### src/rtl/mdu_pkg.sv
// Shared constants for the iterative multiply/divide sequencer: op codes,
// FSM state encoding and iteration counter width.
package mdu_pkg;

    localparam logic [1:0] MDU_MULTU = 2'b00;
    localparam logic [1:0] MDU_MULT  = 2'b01;
    localparam logic [1:0] MDU_DIVU  = 2'b10;
    localparam logic [1:0] MDU_DIV   = 2'b11;

    localparam logic [2:0] ST_IDLE = 3'd0;
    localparam logic [2:0] ST_PREP = 3'd1;
    localparam logic [2:0] ST_ITER = 3'd2;
    localparam logic [2:0] ST_FIX  = 3'd3;
    localparam logic [2:0] ST_DONE = 3'd4;

    localparam int MDU_CNT_W = 5;

    function automatic logic op_is_div(input logic [1:0] op);
        return op[1];
    endfunction

    function automatic logic op_is_signed(input logic [1:0] op);
        return op[0];
    endfunction

endpackage

### src/rtl/mdu_addsub.sv
// Single add/subtract step shared by multiply (add) and restoring divide (trial subtract).
// sub=0: x+y; sub=1: x+~y+1, where cout=1 means no borrow.
module mdu_addsub #(
    parameter int W = 33
) (
    input  logic [W-1:0] x,
    input  logic [W-1:0] y,
    input  logic         sub,
    output logic [W-1:0] sum,
    output logic         cout
);

    logic [W:0] full;

    assign full = {1'b0, x} + {1'b0, (sub ? ~y : y)} + {{W{1'b0}}, sub};
    assign sum  = full[W-1:0];
    assign cout = full[W];

endmodule

### src/rtl/mdu_sequencer.sv
// Iterative MULT/MULTU/DIV/DIVU controller writing HI/LO after WIDTH shift steps.
// Optional MDU_EARLY_OUT_EN: zero-operand multiplies and divide-by-zero skip the iterations.
module mdu_sequencer
    import mdu_pkg::*;
#(
    parameter int WIDTH = 32
) (
    input  logic             clk,
    input  logic             rst_n,
    input  logic             start,
    input  logic [1:0]       op,
    input  logic [WIDTH-1:0] a,
    input  logic [WIDTH-1:0] b,
    input  logic             flush,
    output logic             busy,
    output logic             done,
    output logic             dz,
    output logic [WIDTH-1:0] hi,
    output logic [WIDTH-1:0] lo
);

    logic [2:0]           state;
    logic [MDU_CNT_W-1:0] cnt;
    logic [1:0]           op_q;
    logic [WIDTH-1:0]     acc;     // product upper half / partial remainder
    logic [WIDTH-1:0]     sr;      // multiplier -> product lower / dividend -> quotient
    logic [WIDTH-1:0]     opnd;    // multiplicand / divisor magnitude
    logic                 neg_res;
    logic                 neg_rem;
    logic                 dz_pend;

    logic                 is_div;
    logic                 is_sgn;
    logic                 accept;
    logic [WIDTH-1:0]     a_abs;
    logic [WIDTH-1:0]     b_abs;
    logic [WIDTH:0]       add_x;
    logic [WIDTH:0]       add_y;
    logic [WIDTH:0]       add_sum;
    logic                 add_cout;
    logic [2*WIDTH-1:0]   prod_neg;
    logic [WIDTH-1:0]     fix_hi;
    logic [WIDTH-1:0]     fix_lo;

    // Handshake: an op is taken on a rising edge where start=1, busy=0 and flush=0;
    // busy stays high until the op completes or is flushed, done pulses once on completion.
    assign accept = start && !flush && (state == ST_IDLE || state == ST_DONE);
    assign busy   = (state == ST_PREP) || (state == ST_ITER) || (state == ST_FIX);
    assign done   = (state == ST_DONE);
    assign is_div = op_is_div(op_q);
    assign is_sgn = op_is_signed(op_q);

    // In PREP, sr still holds raw a and opnd raw b.
    assign a_abs = (is_sgn && sr[WIDTH-1])   ? -sr   : sr;
    assign b_abs = (is_sgn && opnd[WIDTH-1]) ? -opnd : opnd;

    assign add_x = is_div ? {acc, sr[WIDTH-1]} : {1'b0, acc};
    assign add_y = (is_div || sr[0]) ? {1'b0, opnd} : '0;

    mdu_addsub #(.W(WIDTH + 1)) u_addsub (
        .x    (add_x),
        .y    (add_y),
        .sub  (is_div),
        .sum  (add_sum),
        .cout (add_cout)
    );

    assign prod_neg = -{acc, sr};
    assign fix_hi   = is_div ? (neg_rem ? -acc : acc) : (neg_res ? prod_neg[2*WIDTH-1:WIDTH] : acc);
    assign fix_lo   = is_div ? (neg_res ? -sr  : sr)  : (neg_res ? prod_neg[WIDTH-1:0]       : sr);

    always_ff @(posedge clk) begin
        if (!rst_n) begin
            state   <= ST_IDLE;
            cnt     <= '0;
            op_q    <= MDU_MULTU;
            acc     <= '0;
            sr      <= '0;
            opnd    <= '0;
            neg_res <= 1'b0;
            neg_rem <= 1'b0;
            dz_pend <= 1'b0;
            dz      <= 1'b0;
            hi      <= '0;
            lo      <= '0;
        end else begin
            case (state)
                ST_IDLE, ST_DONE: begin
                    if (accept) begin
                        op_q  <= op;
                        sr    <= a;
                        opnd  <= b;
                        dz    <= 1'b0;
                        state <= ST_PREP;
                    end else begin
                        state <= ST_IDLE;
                    end
                end
                ST_PREP: begin
                    if (flush) begin
                        state <= ST_IDLE;
                    end else begin
                        neg_res <= is_sgn && (sr[WIDTH-1] ^ opnd[WIDTH-1]);
                        neg_rem <= is_sgn && sr[WIDTH-1];
                        dz_pend <= is_div && (opnd == '0);
                        acc     <= '0;
                        cnt     <= '0;
                        sr      <= is_div ? a_abs : b_abs;
                        opnd    <= is_div ? b_abs : a_abs;
                        state   <= ST_ITER;
`ifdef MDU_EARLY_OUT_EN
                        // Same results the full run would produce for these operands.
                        if (is_div ? (opnd == '0) : (sr == '0 || opnd == '0)) begin
                            hi    <= is_div ? sr : '0;
                            lo    <= is_div ? ((is_sgn && sr[WIDTH-1]) ? WIDTH'(1) : '1) : '0;
                            dz    <= is_div;
                            state <= ST_DONE;
                        end
`endif
                    end
                end
                ST_ITER: begin
                    if (flush) begin
                        state <= ST_IDLE;
                    end else begin
                        if (is_div) begin
                            acc <= add_cout ? add_sum[WIDTH-1:0] : add_x[WIDTH-1:0];
                            sr  <= {sr[WIDTH-2:0], add_cout};
                        end else begin
                            acc <= add_sum[WIDTH:1];
                            sr  <= {add_sum[0], sr[WIDTH-1:1]};
                        end
                        cnt <= cnt + MDU_CNT_W'(1);
                        if (cnt == MDU_CNT_W'(WIDTH - 1)) state <= ST_FIX;
                    end
                end
                ST_FIX: begin
                    if (flush) begin
                        state <= ST_IDLE;
                    end else begin
                        hi    <= fix_hi;
                        lo    <= fix_lo;
                        dz    <= dz_pend;
                        state <= ST_DONE;
                    end
                end
                default: state <= ST_IDLE;
            endcase
        end
    end

endmodule
### config.mk
export PLATFORM = ihp-sg13g2
export DESIGN_NAME = mdu_sequencer
export DESIGN_NICKNAME = d
export VERILOG_FILES = /design/src/rtl/mdu_pkg.sv /design/src/rtl/mdu_addsub.sv /design/src/rtl/mdu_sequencer.sv
export SDC_FILE = /design/constraint.sdc
export NUM_CORES = 1
export LEC_CHECK = 0
export BUFFER_PORTS_ARGS = -buffer_cell sg13g2_buf_2
export CAP_MARGIN = 20
export CORE_MARGIN = 18
export CORE_UTILIZATION = 40
export DETAILED_ROUTE_END_ITERATION = 7
export GPL_TIMING_DRIVEN = 0
export RECOVER_POWER = 25
export SLEW_MARGIN = 40
export SYNTH_ARGS = -nofsm -noshare
export SYNTH_HDL_FRONTEND = slang
export SYNTH_SLANG_ARGS = --single-unit
### constraint.sdc
create_clock -name clk -period 2.9 [get_ports clk]
set_input_delay 0.725 -clock clk [delete_from_list [all_inputs] [get_ports clk]]
set_output_delay 0.725 -clock clk [all_outputs]
set_load 0.005 [all_outputs]
=== After elaboration in Yosys (flattened, before gate mapping) ===
Index checks and enable logic that the tools add are counted.

* Add/subtract/negate cells: 7
* Equality and inequality tests: 10
* Mux-type cells: 38
* Bitwise operators: 3
* Reductions and logical operators: 25

{| class="wikitable"
|+ Operators by type and width
! operator !! count
|-
| $mux 32 || 21
|-
| $pmux 32 s2 || 2
|-
| $neg 32->32 || 3
|-
| $pmux 32 s3 || 1
|-
| $mux 33 || 2
|-
| $neg 64->64 || 1
|-
| $add 33x33->34 || 1
|-
| $add 34x1->34 || 1
|-
| $not 32->33 || 1
|-
| $logic_not 32->1 || 1
|-
| $pmux 3 s4 || 1
|-
| $mux 5 || 2
|-
| $pmux 5 s2 || 1
|-
| $mux 3 || 3
|-
| $reduce_and 3->1 || 3
|-
| $ne 2x2->1 const B || 4
|-
| $eq 3x2->1 const B || 2
|-
| $logic_and 1x1->1 || 6
|-
| $reduce_and 2->1 || 3
|-
| $reduce_bool 2->1 || 3
|-
| $add 5x1->5 const B || 1
|-
| $eq 5x5->1 const B || 1
|-
| $logic_or 1x1->1 || 4
|-
| $reduce_and 4->1 || 1
|-
| 12 further kinds || 14
|}

* Bits in registers: 174
* Input port bits: 70
* Output and inout port bits: 67
* Logic and storage cells: 95

=== Depth between registers and ports, before layout ===
Gate-level depths: netlist of run 1.

* Word-level depth: 10
* Gate-level depth with buffers: 18
* Gate-level depth less buffers: 11

=== Modules after synthesis ===
Synthesis of run 1 repeated with hierarchy kept, for this count alone.

* Cells, all modules: 2636
* Area, all modules: 33290.2 µm²

{| class="wikitable"
|+ Modules (own cells, without submodules)
! module !! instances !! cells an instance !! area each (µm²)
|-
| mdu_sequencer || 1 || 1918 || 25968.3
|-
| mdu_addsub || 1 || 718 || 7321.9
|}

=== Worst setup path before layout of run 1 ===
OpenSTA, ideal clock, no wires.

* Kind: flip-flop to flip-flop
* From: register sr[0]
* To: register acc[21]
* Library setup time: 0.120 ns
* Arrival: 1.955 ns
* Data required time: 2.780 ns
* Slack: 0.824 ns
* Stages on the path, launching flop included: 19
* Path buffers: 7
* Cell sequence: dfrbpq_1 > buf_4 > buf_8 > buf_8 > a21o_1 > o21ai_1 > o21ai_1 > buf_2 > nand4_1 > or3_1 > a21o_1 > a221oi_1 > buf_2 > a21o_1 > buf_8 > buf_8 > mux2_1 > a22oi_1 > nand2_1

* Longest elaborated chain between the ends: 10

{| class="wikitable"
|+ Ends and longest elaborated chain
! item !! line !! text
|-
| start: declaration || mdu_sequencer.sv:26 || <nowiki>logic [WIDTH-1:0] sr;</nowiki>
|-
| start signal: assignment || mdu_sequencer.sv:108 || <nowiki>sr <= is_div ? a_abs : b_abs;</nowiki>
|-
| start signal: assignment || mdu_sequencer.sv:128 || <nowiki>sr <= {sr[WIDTH-2:0], add_cout};</nowiki>
|-
| start signal: assignment || mdu_sequencer.sv:131 || <nowiki>sr <= {add_sum[0], sr[WIDTH-1:1]};</nowiki>
|-
| $logic_or 1x1->1 (*) || mdu_sequencer.sv:58 || <nowiki>assign add_y = (is_div || sr[0]) ? {1'b0, opnd} : '0;</nowiki>
|-
| $mux 32 (*) || mdu_sequencer.sv:58 ||
|-
| $not 32->33 || mdu_addsub.sv:15 || <nowiki>assign full = {1'b0, x} + {1'b0, (sub ? ~y : y)} + {{W{1'b0}}, sub};</nowiki>
|-
| $mux 33 (*) || mdu_addsub.sv:15 ||
|-
| $add 33x33->34 (*) || mdu_addsub.sv:15 ||
|-
| $add 34x1->34 (*) || mdu_addsub.sv:15 ||
|-
| $mux 32 || mdu_sequencer.sv:127 || <nowiki>acc <= add_cout ? add_sum[WIDTH-1:0] : add_x[WIDTH-1:0];</nowiki>
|-
| $mux 32 (*) || mdu_sequencer.sv:126 || <nowiki>if (is_div) begin</nowiki>
|-
| $mux 32 (*) || mdu_sequencer.sv:123 || <nowiki>if (flush) begin</nowiki>
|-
| $pmux 32 s2 (*) || mdu_sequencer.sv:87 || <nowiki>case (state)</nowiki>
|-
| end signal: assignment || mdu_sequencer.sv:127 ||
|-
| end signal: assignment || mdu_sequencer.sv:130 || <nowiki>acc <= add_sum[WIDTH:1];</nowiki>
|-
| end: declaration || mdu_sequencer.sv:25 || <nowiki>logic [WIDTH-1:0] acc;</nowiki>
|}

Mark *: on every way between the ends. The rest lies on a longest branch, timed or not. The select of a mux whose other input is x is not followed.
A chain may end at the register's enable or synchronous reset.

=== Worst setup path in the final report of run 1 ===
* From: register op_q[1]
* To: register acc[30]

* Longest elaborated chain between the ends: 10
* Elaborated cells between the ends (all ways): 11

{| class="wikitable"
|+ Ends and longest elaborated chain
! item !! line !! text
|-
| start: declaration || mdu_sequencer.sv:24 || <nowiki>logic [1:0] op_q;</nowiki>
|-
| start signal: assignment || mdu_sequencer.sv:90 || <nowiki>op_q <= op;</nowiki>
|-
| $logic_or 1x1->1 || mdu_sequencer.sv:58 ||
|-
| $mux 32 || mdu_sequencer.sv:58 ||
|-
| $not 32->33 || mdu_addsub.sv:15 ||
|-
| $mux 33 || mdu_addsub.sv:15 ||
|-
| $add 33x33->34 || mdu_addsub.sv:15 ||
|-
| $add 34x1->34 || mdu_addsub.sv:15 ||
|-
| $mux 32 || mdu_sequencer.sv:127 ||
|-
| $mux 32 (*) || mdu_sequencer.sv:126 ||
|-
| $mux 32 (*) || mdu_sequencer.sv:123 ||
|-
| $pmux 32 s2 (*) || mdu_sequencer.sv:87 ||
|}

Marked as above.

==> results of run 1 <==
==> repair_timing <==
item	CTS	global route
endpoints found under the hold margin	0	0
setup buffers	3	18
pin swaps	2	13
setup endpoints to repair	125	71
gates resized for setup	92	36
==> power groups by stage <==
stage               combinational (uW)  clock (uW)  sequential, uW
global placement                   962           0            3390
floorplan                          662           0            3380
global route                      1200        2680            3360
CTS                               1070        2560            3360
detailed placement                1040           0            3390
finish                            1130        2550            3360
==> kinds of logic after synthesis <==
family	synth area share [%]
XOR/XNOR	8.76
multiplexers	3.84
other	0.0252
flip-flops	29.6
AND/OR/NAND/NOR	25.2
buffers and inverters	10.7
AO/OA/AOI/OAI	21.9
==> through the flow <==
step / TNS (ns) / utilization (%) / area (sq um) / total power [uW]
5_1_grt: 0 / 49.1 / 34800 / 7230
4_1_cts: 0 / 48.8 / 34600 / 6990
3_3_place_gp: 0 / 44.2 / 31300 / 4350
3_5_place_dp: -191.64 / 46.0 / 32600 / 4430
6_report: 0 / 49.1 / 34800 / 7030
2_1_floorplan: 0 / - / 30100 / 4040
==> worst paths after layout <==
check,startpoint,endpoint,slack (ns),depth (start not counted)
worst max-delay path,op_q[1]$_SDFFE_PN0P_,acc[30]$_SDFFE_PN0P_,0.1,24
worst min-delay path,cnt[4]$_SDFFE_PN0P_,cnt[4]$_SDFFE_PN0P_,0.29,1
worst max register to register,op_q[1]$_SDFFE_PN0P_,acc[30]$_SDFFE_PN0P_,0.1,24
worst min register to register,cnt[4]$_SDFFE_PN0P_,cnt[4]$_SDFFE_PN0P_,0.29,1
==> final cells by class <==
class	count	area (sq um)	area share, %
repair buffers	329	2960	8.51
flip-flops and latches	174	8520	24.5
tie cells	174	1260	3.63
clock buffers	49	1500	4.32
inverters	62	345	0.990
plain buffers	299	2840	8.15
multi-input cells	1730	17300	49.7
clock inverters	14	76.2	0.219
==> cells in the final DEF (no fill, tap or decap), types with 2 or more instances in the layout <==
cell type,synthesis,final
sg13g2_buf_1,190,390
sg13g2_nor2_1,272,269
sg13g2_o21ai_1,263,263
sg13g2_nand2_1,223,221
sg13g2_dfrbpq_1,174,174
sg13g2_tiehi,1,174
sg13g2_a21oi_1,167,166
sg13g2_buf_2,70,155
sg13g2_xnor2_1,117,117
sg13g2_a22oi_1,98,98
sg13g2_nor3_1,82,79
sg13g2_inv_1,60,74
sg13g2_buf_8,13,69
sg13g2_mux2_1,61,61
sg13g2_nand2b_1,58,58
sg13g2_xor2_1,57,57
sg13g2_nand3_1,52,52
sg13g2_a21o_1,50,49
sg13g2_a221oi_1,48,48
sg13g2_buf_4,26,46
sg13g2_and2_1,40,40
sg13g2_nor2b_1,38,38
sg13g2_nand3b_1,29,29
sg13g2_or2_1,19,19
sg13g2_buf_16,1,17
sg13g2_nand4_1,12,12
sg13g2_nor4_1,13,11
sg13g2_or3_1,9,9
sg13g2_or4_1,5,5
sg13g2_nor4_2,3,5
sg13g2_nor3_2,2,5
sg13g2_and3_1,5,5
sg13g2_nand2_2,2,4
sg13g2_and4_1,3,3
sg13g2_nor2_2,0,3
sg13g2_a21oi_2,1,2
==> sequential cells by signal (all words and copies together) (netlist names) <==
signal   count
sr          32
op_q         2
neg_res      1
opnd        32
lo          32
state        3
cnt          5
acc         32
dz           1
neg_rem      1
dz_pend      1
hi          32
==> critical path: stages (launching register included) <==
cell and delay [ns]:
sg13g2_dfrbpq_1 0.19, sg13g2_buf_8 0.08, sg13g2_buf_8 0.08, sg13g2_buf_8 0.08, sg13g2_buf_8 0.09, sg13g2_buf_8 0.09, sg13g2_buf_8 0.09, sg13g2_buf_8 0.09
sg13g2_buf_8 0.09, sg13g2_buf_8 0.09, sg13g2_buf_8 0.09, sg13g2_buf_8 0.09, sg13g2_buf_8 0.09, sg13g2_buf_4 0.10, sg13g2_buf_8 0.09, sg13g2_buf_4 0.09
sg13g2_buf_8 0.09, sg13g2_buf_4 0.10, sg13g2_buf_8 0.10, sg13g2_buf_2 0.11, sg13g2_nor2_2 0.15, sg13g2_buf_1 0.22, sg13g2_buf_4 0.22, sg13g2_a22oi_1 0.09
sg13g2_o21ai_1 0.06
==> per-layer routing <==
layer   GRT usage (%)  vias to the layer above  share of wire, %
Metal5         0.0809                        -              0.61
Metal4           4.02                       75                16
Metal3           21.0                     1545                41
Metal2           32.6                     8712                42
Metal1              -                     8763                 -
==> summary.md, run 1 <==
| Metric | Value |
|---|---|
| Pins over their fanout limit | 1 |
| Final period utilization | a little over nine tenths |
| Sequential share of power | between 40% and 50% |
| Relative slew margins | ~85% |
| Metal4 WL | 16.4 mm |
| Chip height | slightly above 300 microns |
| Kind of start point of the critical path | flop |
| Antenna violations before repair | 0 |
| Critical path peak fanout | 8 |
| Combinational share of power | ~16% |
| Failing checks | max-fanout violations |
| Post-route worst setup slack | ~0.095 ns |
| TritonCTS buffer count | 49 |
| Tightest Pin Transition | 0.383 ns |
| Register clock-pin slew on the reported worst setup and hold paths | roughly 0.03 ns |
| Top achievable clock speed | between 300 and 400 MHz |
| Total placed cells including tap cells | 2748 |
| # H-tree levels | 5 |
| Run status | finished with violations |
| Hold crit path type | reg -> reg |
| WL per Instance | 35.8 microns |
| Static leakage | between 2 and 2.5 uW |
| Vias in the first global route | about 18000 |
| CP arrival | 3.06 ns |
| Routed Antenna Nets | 0 |
| Maximum clock path buffer count | 3 |
| Post-synthesis sequential area ratio | between 20 and 30% |
| Die width | 305 microns |
| DP Wirelength | between 80 and 90 mm |
| Number of warnings issued by yosys | 1 |
| Power density cells | just over 200 nW/um^2 |
| Num tapcells | 0 |
| Ys flop type | sg13g2_dfrbpq_1 |
| # rows | 70 |
| Post-cts hold buffer count | 0 |
| CTS root buf | sg13g2_buf_8 |
| Number of buffers inserted by port buffering | 134 |
| Layout cell share with drive strength beyond 1 | 11.0% |
| Hold WS | 0.294 ns |
| Global-route wire length before repair | between 100 and 150 mm |
| Sink Count | approximately 170 |
| Overall fraction of global-route tracks in use | roughly 14% |
| Top post-synthesis cells by count | sg13g2_nor2_1, sg13g2_o21ai_1, sg13g2_nand2_1 |
| Clock skew | around 0.015 ns |
| Nature of the critical path endpoint | flop |
| Startpoint-to-endpoint class of the critical path | reg -> reg |
| Setup slack at placement | -2.29 ns |
| Final critical delay including setup and external delays | 2.80 ns |
| Clock tree from TritonCTS | done |
| Endpoints failing setup | 0 |
| Number of design-rule violations left by the first detailed-router iteration | a little under 2000 |
| Worst Path Required | 3.15 ns |
| Final Hold Violating Endpoints | 0 |
| IO Pins | 137 |
| Most common cell in the netlist | sg13g2_nor2_1 |
| Overall die area | between 90000 and 100000 sq um |
| Cell count after synthesis | approximately 2300 |
| Max IR drop VDD | 7.70 mV |
| Reported max-cap violation count | 0 |
| Nets@finish | between 2000 and 3000 |
| Average footprint of a synthesized cell | 12.7 sq um |
| Library cell occupying the most area in the post-synthesis netlist | sg13g2_dfrbpq_1 |
| Drt drc | 0 |
| Length of routed Metal3 wiring | between 40 and 50 mm |
| Pins over their slew limit | 0 |
| Vias per inst | roughly 6.7 |
| Total standard cell area after synthesis | 28800 sq um |
| Fill cell instance count of the final layout | 4453 |
| Routed via count | between 15000 and 20000 |
| Antenna fix cells | 0 |
| Routed length on Metal2 | 42.6 mm |
| Area growth from synthesis to final layout | 20.7% |
| Wire length after detailed routing | a little over 100 mm |
| Net switching fraction of the power | a little under a quarter |
| Distinct cell type count after synthesis | 37 |
| Clock latency of the later-clocked register in the worst-skew pair | approximately 0.4 ns |
| Setup repair after global routing missed its margin | false |
| Proportion of power drawn by the clock network | 36.2% |
| Length of the first detailed-routing pass in iterations | 7 |
| Largest net degree at the start of global routing | 17 |
| Internal power of the cells | 5410 uW |
| Non-Filler Instances | roughly 2800 |
| Overflow left after global routing | 0 |
| Proportion of netlist area held by the largest area contributor | between 20% and 30% |
| Cell types occupying the most area after synthesis | sg13g2_dfrbpq_1, sg13g2_o21ai_1, sg13g2_nor2_1 |
| RD Place Congestion | 0.579 |
| Core Area | ~71000 sq um |
| Effective utilization at floorplan | just over 40% |
| Psw | around 1600 uW |
| Number of register bits inferred by synthesis | between 150 and 200 |
(Power assumes the default switching activity.)
==> inputs of run 2 (changes only) <==
--- a/config.mk
+++ b/config.mk
@@ -7,10 +7,13 @@
 export LEC_CHECK = 0
 export BUFFER_PORTS_ARGS = -buffer_cell sg13g2_buf_2
 export CAP_MARGIN = 20
+export CELL_PAD_IN_SITES_DETAIL_PLACEMENT = 0
+export CELL_PAD_IN_SITES_GLOBAL_PLACEMENT = 1
 export CORE_MARGIN = 18
 export CORE_UTILIZATION = 40
 export DETAILED_ROUTE_END_ITERATION = 7
 export GPL_TIMING_DRIVEN = 0
+export PLACE_DENSITY_LB_ADDON = 0.1
 export RECOVER_POWER = 25
 export SLEW_MARGIN = 40
 export SYNTH_ARGS = -nofsm -noshare
==> run 2 against run 1 <==
Effect of this change: the flow still finishes with violations (max-fanout violations); sequential share of layout area about the same; critical path depth grew 1; clock skew is 0.0043 ns lower; final area decreased by 0.18%; first-iteration DRC count fell by 14%; critical path type unchanged; critical endpoint is now sr[29]$_SDFFE_PN0P_; highest routed layer unchanged.
==> summary.md, run 2 (synthesis results as in run 1) <==
| Metric | Value |
|---|---|
| Run status | finished with violations |
| Failing checks | max-fanout violations |
| Final Hold Violating Endpoints | 0 (unchanged) |
| Vias per inst | 6.68 (-0.99%) |
| Combinational share of power | 16.0% (about the same) |
| Slowest cell on the critical path | sg13g2_dfrbpq_2 |
| IO Pins | 137 (unchanged) |
| WL per Instance | 37.7 microns (+5.3%) |
| Max IR drop VDD | 5.46 mV (-29%) |
| Pins over their fanout limit | 1 (unchanged) |
| Crit path top cell by count | sg13g2_buf_8 |
| Placement-stage cell area | 32600 sq um (unchanged) |
| Length of the first detailed-routing pass in iterations | 5 (-2) |
| Clock skew | 0.0103 ns (-0.00430 ns) |
| Most common library cell in the layout ignoring fill and taps | sg13g2_buf_1 |
| RD Place Congestion | 0.557 (-3.9%) |
| Routed Antenna Nets | 0 (unchanged) |
| Total placed cells including tap cells | 2748 (unchanged) |
| Global-route wire length before repair | 149 mm (+4.2%) |
| Number of design-rule violations left by the first detailed-router iteration | 1696 (-14%) |
| Clock latency of the later-clocked register in the worst-skew pair | 0.40 ns (about the same) |
| Clock tree from TritonCTS | done |
| TritonCTS buffer count | 49 (unchanged) |
| Critical path's largest stage delay | 0.20 ns (-0.02 ns) |
| Overflow left after global routing | 0 (unchanged) |
| Core Area | 70900 sq um (unchanged) |
| Maximum clock path buffer count | 3 (unchanged) |
| Die width | 305 microns (unchanged) |
| Psw | 1670 uW (+2.5%) |
| Final cell area excluding filler cells | 34700 sq um (-0.18%) |
| CP arrival | 3.07 ns (about the same) |
| Relative slew margins | 83.1% (-1.7 points) |
| Sink Count | 174 (unchanged) |
| Net switching fraction of the power | 23.6% (+0.46 points) |
| Top library cells by usage in the layout, fill and taps aside | sg13g2_buf_1, sg13g2_nor2_1, sg13g2_o21ai_1 |
| Setup repair after global routing missed its margin | true |
| Layout cell share with drive strength beyond 1 | 11.1% (+0.16 points) |
| Drt drc | 0 (unchanged) |
| Worst R2R Setup Slack | 0.1 ns (about the same) |
| Post-cts hold buffer count | 0 (unchanged) |
| Nets@finish | 2885 (-0.14%) |
| Pins over their slew limit | 0 (unchanged) |
| Worst Path Required | 3.17 ns (+0.02 ns) |
| Startpoint-to-endpoint class of the critical path | reg -> reg |
| Num tapcells | 0 (unchanged) |
| Largest net degree at the start of global routing | 17 (unchanged) |
| Hold crit path type | reg -> reg |
| Count of buffering cells on the critical path with inverters included | 22 (+4.8%) |
| Static leakage | 2.40 uW (-0.19%) |
| Non-Filler Instances | 2827 (-0.14%) |
| # rows | 70 (unchanged) |
| Kind of start point of the critical path | flop |
| Nature of the critical path endpoint | flop |
| Power density cells | 204 nW/um^2 (+0.73%) |
| Final critical delay including setup and external delays | 2.80 ns (-0.00360 ns) |
| DP Wirelength | 88.1 mm (+4.7%) |
| Wire length after detailed routing | 107 mm (+5.2%) |
| Endpoints failing setup | 0 (unchanged) |
| CTS root buf | sg13g2_buf_8 |
| Critical path peak fanout | 8 (unchanged) |
| Tightest Pin Transition | 0.425 ns (+0.0420 ns) |
| Reported max-cap violation count | 0 (unchanged) |
| Vias in the first global route | 18100 (+1.2%) |
| Antenna fix cells | 0 (unchanged) |
| Area growth from synthesis to final layout | 20.5% |
| Final period utilization | 96.6% (-0.12 points) |
| Overall fraction of global-route tracks in use | 14.7% (+0.74 points) |
| Routed via count | 18900 (-1.1%) |
| Overall die area | 92700 sq um (unchanged) |
| Proportion of power drawn by the clock network | 36.5% (+0.3 points) |
| Internal power of the cells | 5400 uW (about the same) |
| Register clock-pin slew on the reported worst setup and hold paths | 0.03 ns (about the same) |
| # H-tree levels | 5 (unchanged) |
| Crit-path leading delay family | buffers and inverters |
| Chip height | 305 microns (unchanged) |
| Antenna violations before repair | 0 (unchanged) |
| Top achievable clock speed | 357 MHz (+0.13%) |
| Number of buffers inserted by port buffering | 134 (unchanged) |
| Sequential share of power | 47.5% (-0.2 points) |
| Effective utilization at floorplan | 40.7% (unchanged) |
==> run 2: cell count changes in the layout (fill, tap and decap cells not counted), moves of 2 or more <==
cell,delta
sg13g2_nor2_1,+2
sg13g2_buf_1,-8
sg13g2_nor2_2,-2
sg13g2_buf_8,-2
sg13g2_buf_2,+7
==> run 2: per-layer routing <==
layer   part of all wire, %  GRT usage (%)  wire length, microns
Metal2                   44           35.2                 47300
Metal5                 0.19              0                   207
Metal3                   43           22.9                 46400
Metal4                   12           2.44                 12800
==> run 2: power groups by stage <==
stage / sequential, uW / combinational (uW) / clock [uW]
finish: 3360 / 1130 / 2580
global route: 3360 / 1210 / 2710
CTS: 3360 / 1090 / 2590
detailed placement: 3390 / 1060 / 0
global placement: 3390 / 983 / 0
floorplan: 3380 / 662 / 0
==> run 2: path summary, 6_finish.rpt <==
| check | end | startpoint | depth (start not counted) |
|---|---|---|---|
| setup / recovery | sr[29]$_SDFFE_PN0P_ | op_q[1]$_SDFFE_PN0P_ | 25 |
| hold / removal | cnt[4]$_SDFFE_PN0P_ | cnt[4]$_SDFFE_PN0P_ | 1 |
| setup reg to reg | sr[29]$_SDFFE_PN0P_ | op_q[1]$_SDFFE_PN0P_ | 25 |
| hold reg to reg | cnt[4]$_SDFFE_PN0P_ | cnt[4]$_SDFFE_PN0P_ | 1 |
==> run 2: area by class of cell <==
| class | instances | area, sq um |
|---|---|---|
| Fill cell | 4481 | 36100 |
| Buffer | 298 | 2820 |
| Clock inverter | 14 | 76.2 |
| Clock buffer | 49 | 1500 |
| Tie cell | 174 | 1260 |
| Timing Repair Buffer | 326 | 2920 |
| Multi-Input combinational cell | 1730 | 17300 |
| Sequential cell | 174 | 8530 |
| Inverter | 62 | 345 |
==> run 2: timing repair <==
action	4_1_cts	5_1_grt
pin swaps	5	9
setup endpoints to repair	125	78
resized for setup	101	25
setup buffers	7	11
==> run 2: through the flow <==
stage / hold WS [ns] / total power, uW / utilization, % / TNS, ns / setup WS [ns]
after detailed placement: 0.279 / 4440 / 46.0 / -207.69 / -2.40
final: 0.288 / 7070 / 49.0 / 0 / 0.0987
after global placement: 0.275 / 4370 / 44.2 / 0 / 0.0765
after floorplan: 0.262 / 4040 / - / 0 / 0.824
after global routing: 0.314 / 7280 / 49.0 / -0.000648 / -0.000648
after CTS: 0.286 / 7030 / 48.9 / 0 / 0.00181
==> inputs of run 3 (changes only) <==
--- a/config.mk
+++ b/config.mk
@@ -13,7 +13,7 @@
 export CORE_UTILIZATION = 40
 export DETAILED_ROUTE_END_ITERATION = 7
 export GPL_TIMING_DRIVEN = 0
-export PLACE_DENSITY_LB_ADDON = 0.1
+export PLACE_DENSITY = 0.8
 export RECOVER_POWER = 25
 export SLEW_MARGIN = 40
 export SYNTH_ARGS = -nofsm -noshare
==> run 3 against run 2 <==
Effect of this change: the flow still finishes with violations (max-fanout violations); via count is 1.0% higher; core utilization is 0.11 points higher; power is 0.89% lower; fmax is 1.6% lower; final area is 0.22% higher; non-clock buffer count is 2 higher; final cell count hardly changed; register-to-register slack worse by 0.05 ns; global-route usage is 0.39 points lower; clock-buffer cell count stayed put; combinational power hardly changed; largest power group unchanged.
==> summary.md, run 3 (synthesis results as in run 1) <==
| Metric | Value |
|---|---|
| Number of buffers inserted by port buffering | 134 (unchanged) |
| Most common library cell in the layout ignoring fill and taps | sg13g2_buf_1 |
| Startpoint-to-endpoint class of the critical path | reg -> reg |
| Final Hold Violating Endpoints | 0 (unchanged) |
| Hold crit path type | reg -> reg |
| Drt drc | 0 (unchanged) |
| Overall die area | 92700 sq um (unchanged) |
| Routed via count | 19100 (+1.0%) |
| Length of the first detailed-routing pass in iterations | 5 (unchanged) |
| TritonCTS buffer count | 49 (unchanged) |
| Nets@finish | 2887 (+0.069%) |
| Critical path peak fanout | 8 (unchanged) |
| Kind of start point of the critical path | flop |
| Chip height | 305 microns (unchanged) |
| Die width | 305 microns (unchanged) |
| Overall fraction of global-route tracks in use | 14.4% (-0.39 points) |
| Endpoints failing setup | 0 (unchanged) |
| Wire length after detailed routing | 103 mm (-2.9%) |
| Overflow left after global routing | 0 (unchanged) |
| Clock skew | 0.00948 ns (-0.000802 ns) |
| CTS root buf | sg13g2_buf_8 |
| Setup TNS Final | 0 ns (unchanged) |
| Sink Count | 174 (unchanged) |
| Register clock-pin slew on the reported worst setup and hold paths | 0.03 ns (about the same) |
| Worst Path Required | 3.15 ns (-0.02 ns) |
| Maximum clock path buffer count | 3 (unchanged) |
| Count of buffering cells on the critical path with inverters included | 17 (-23%) |
| # H-tree levels | 5 (unchanged) |
| Cell Chain, Critical Path | buf_8, buf_4, buf_8, buf_8, buf_8, buf_8, buf_8, buf_8, buf_8, buf_8, buf_8, buf_8, buf_4, buf_8, a21oi_1, buf_1, buf_1, buf_1, a21oi_1, xnor2_1, nor2_1, nor3_1 |
| Antenna violations before repair | 0 (unchanged) |
| Reported max-cap violation count | 0 (unchanged) |
| Slowest cell on the critical path | sg13g2_buf_1 |
| DP Wirelength | 86.0 mm (-2.4%) |
| Clock latency of the later-clocked register in the worst-skew pair | 0.39 ns (about the same) |
| Max IR drop VDD | 4.32 mV (-21%) |
| Core Area | 70900 sq um (unchanged) |
| Run status | finished with violations |
| Total power after layout | 7010 uW (-0.89%) |
| Relative slew margins | 82.4% (-0.68 points) |
| Final cell area excluding filler cells | 34800 sq um (+0.22%) |
| Final period utilization | 98.2% (+1.6 points) |
| Num tapcells | 0 (unchanged) |
| Vias per inst | 6.74 (+0.97%) |
| Failing checks | max-fanout violations |
| Number of design-rule violations left by the first detailed-router iteration | 2019 (+19%) |
| Global-route wire length before repair | 147 mm (-1.7%) |
| Clock tree from TritonCTS | done |
| Effective utilization at floorplan | 40.7% (unchanged) |
| Crit path top cell by count | sg13g2_buf_8 |
| Layout cell share with drive strength beyond 1 | 11.0% (-0.15 points) |
| Area growth from synthesis to final layout | 20.7% |
| WL per Instance | 36.6 microns (-3.0%) |
| Final critical delay including setup and external delays | 2.85 ns (+0.0455 ns) |
| Largest net degree at the start of global routing | 17 (unchanged) |
| Power density cells | 201 nW/um^2 (-1.1%) |
| Tightest Pin Transition | 0.442 ns (+0.0170 ns) |
| Top achievable clock speed | 351 MHz (-1.6%) |
| # rows | 70 (unchanged) |
| Crit-path leading delay family | buffers and inverters |
| Nature of the critical path endpoint | flop |
| Top library cells by usage in the layout, fill and taps aside | sg13g2_buf_1, sg13g2_nor2_1, sg13g2_o21ai_1 |
| Vias in the first global route | 18200 (+0.71%) |
| Static leakage | 2.40 uW (+0.21%) |
| Critical path's largest stage delay | 0.28 ns (+0.08 ns) |
| RD Place Congestion | 0.556 (-0.13%) |
| CP arrival | 3.10 ns (+0.03 ns) |
| IO Pins | 137 (unchanged) |
| Placement-stage cell area | 32600 sq um (unchanged) |
| Pins over their fanout limit | 1 (unchanged) |
| Antenna fix cells | 0 (unchanged) |
| Pins over their slew limit | 0 (unchanged) |
| Routed Antenna Nets | 0 (unchanged) |
run 3: repair_timing:
item,4_1_cts,5_1_grt
hold buffers,0,0
setup buffers,6,13
pin swaps,2,9
resized for setup,99,33
setup endpoints to repair,125,79
run 3: worst register-to-register path, stage by stage, from the launching register on:
cell             delay [ns]
sg13g2_dfrbpq_2        0.19
sg13g2_buf_8           0.08
sg13g2_buf_4           0.10
sg13g2_buf_8           0.09
sg13g2_buf_8           0.09
sg13g2_buf_8           0.08
sg13g2_buf_8           0.09
sg13g2_buf_8           0.09
sg13g2_buf_8           0.10
sg13g2_buf_8           0.09
sg13g2_buf_8           0.09
sg13g2_buf_8           0.09
sg13g2_buf_8           0.09
sg13g2_buf_4           0.10
sg13g2_buf_8           0.09
sg13g2_a21oi_1         0.07
sg13g2_buf_1           0.23
sg13g2_buf_1           0.22
sg13g2_buf_1           0.28
sg13g2_a21oi_1         0.09
sg13g2_xnor2_1         0.20
sg13g2_nor2_1          0.08
sg13g2_nor3_1          0.08
run 3: final cells by class:
class	instances	area, sq um
Clock inverter	14	76.2
Buffer	299	2850
Inverter	62	345
Clock buffer	49	1500
Fill cell	4445	36000
Timing Repair Buffer	327	2970
Multi-Input combinational cell	1730	17300
Tie cell	174	1260
Sequential cell	174	8530
run 3: per-stage QoR:
step           setup slack [ns]  hold slack [ns]  utilization (%)  std cells
2_1_floorplan             0.824            0.262                -       2440
3_3_place_gp            0.00776            0.280             44.2       2574
3_5_place_dp              -2.46            0.285             46.0       2748
4_1_cts                 0.00301            0.293             48.9       2816
5_1_grt                -0.00842            0.305             49.1       2829
6_report                 0.0532            0.288             49.1       2829
run 3: metal layers:
| layer | GRT usage (%) | wire (microns) |
|---|---|---|
| Metal4 | 3.80 | 15400 |
| Metal3 | 21.5 | 42900 |
| Metal5 | 0.0846 | 530 |
| Metal2 | 33.7 | 44700 |
run 3: where the power goes:
part	total (uW)	switching, uW	internal [uW]
Combinational	1130	721	405
Sequential	3360	14.5	3340
Clock	2530	870	1650
run 3: worst paths after layout:
| check | cells past startpoint | to | slack, ns | from |
|---|---|---|---|---|
| worst max register to register | 22 | hi[14]$_SDFFE_PN0P_ | 0.05 | op_q[1]$_SDFFE_PN0P_ |
| worst min register to register | 1 | cnt[4]$_SDFFE_PN0P_ | 0.29 | cnt[4]$_SDFFE_PN0P_ |
| worst max-delay path | 22 | hi[14]$_SDFFE_PN0P_ | 0.05 | op_q[1]$_SDFFE_PN0P_ |
| worst min-delay path | 1 | cnt[4]$_SDFFE_PN0P_ | 0.29 | cnt[4]$_SDFFE_PN0P_ |
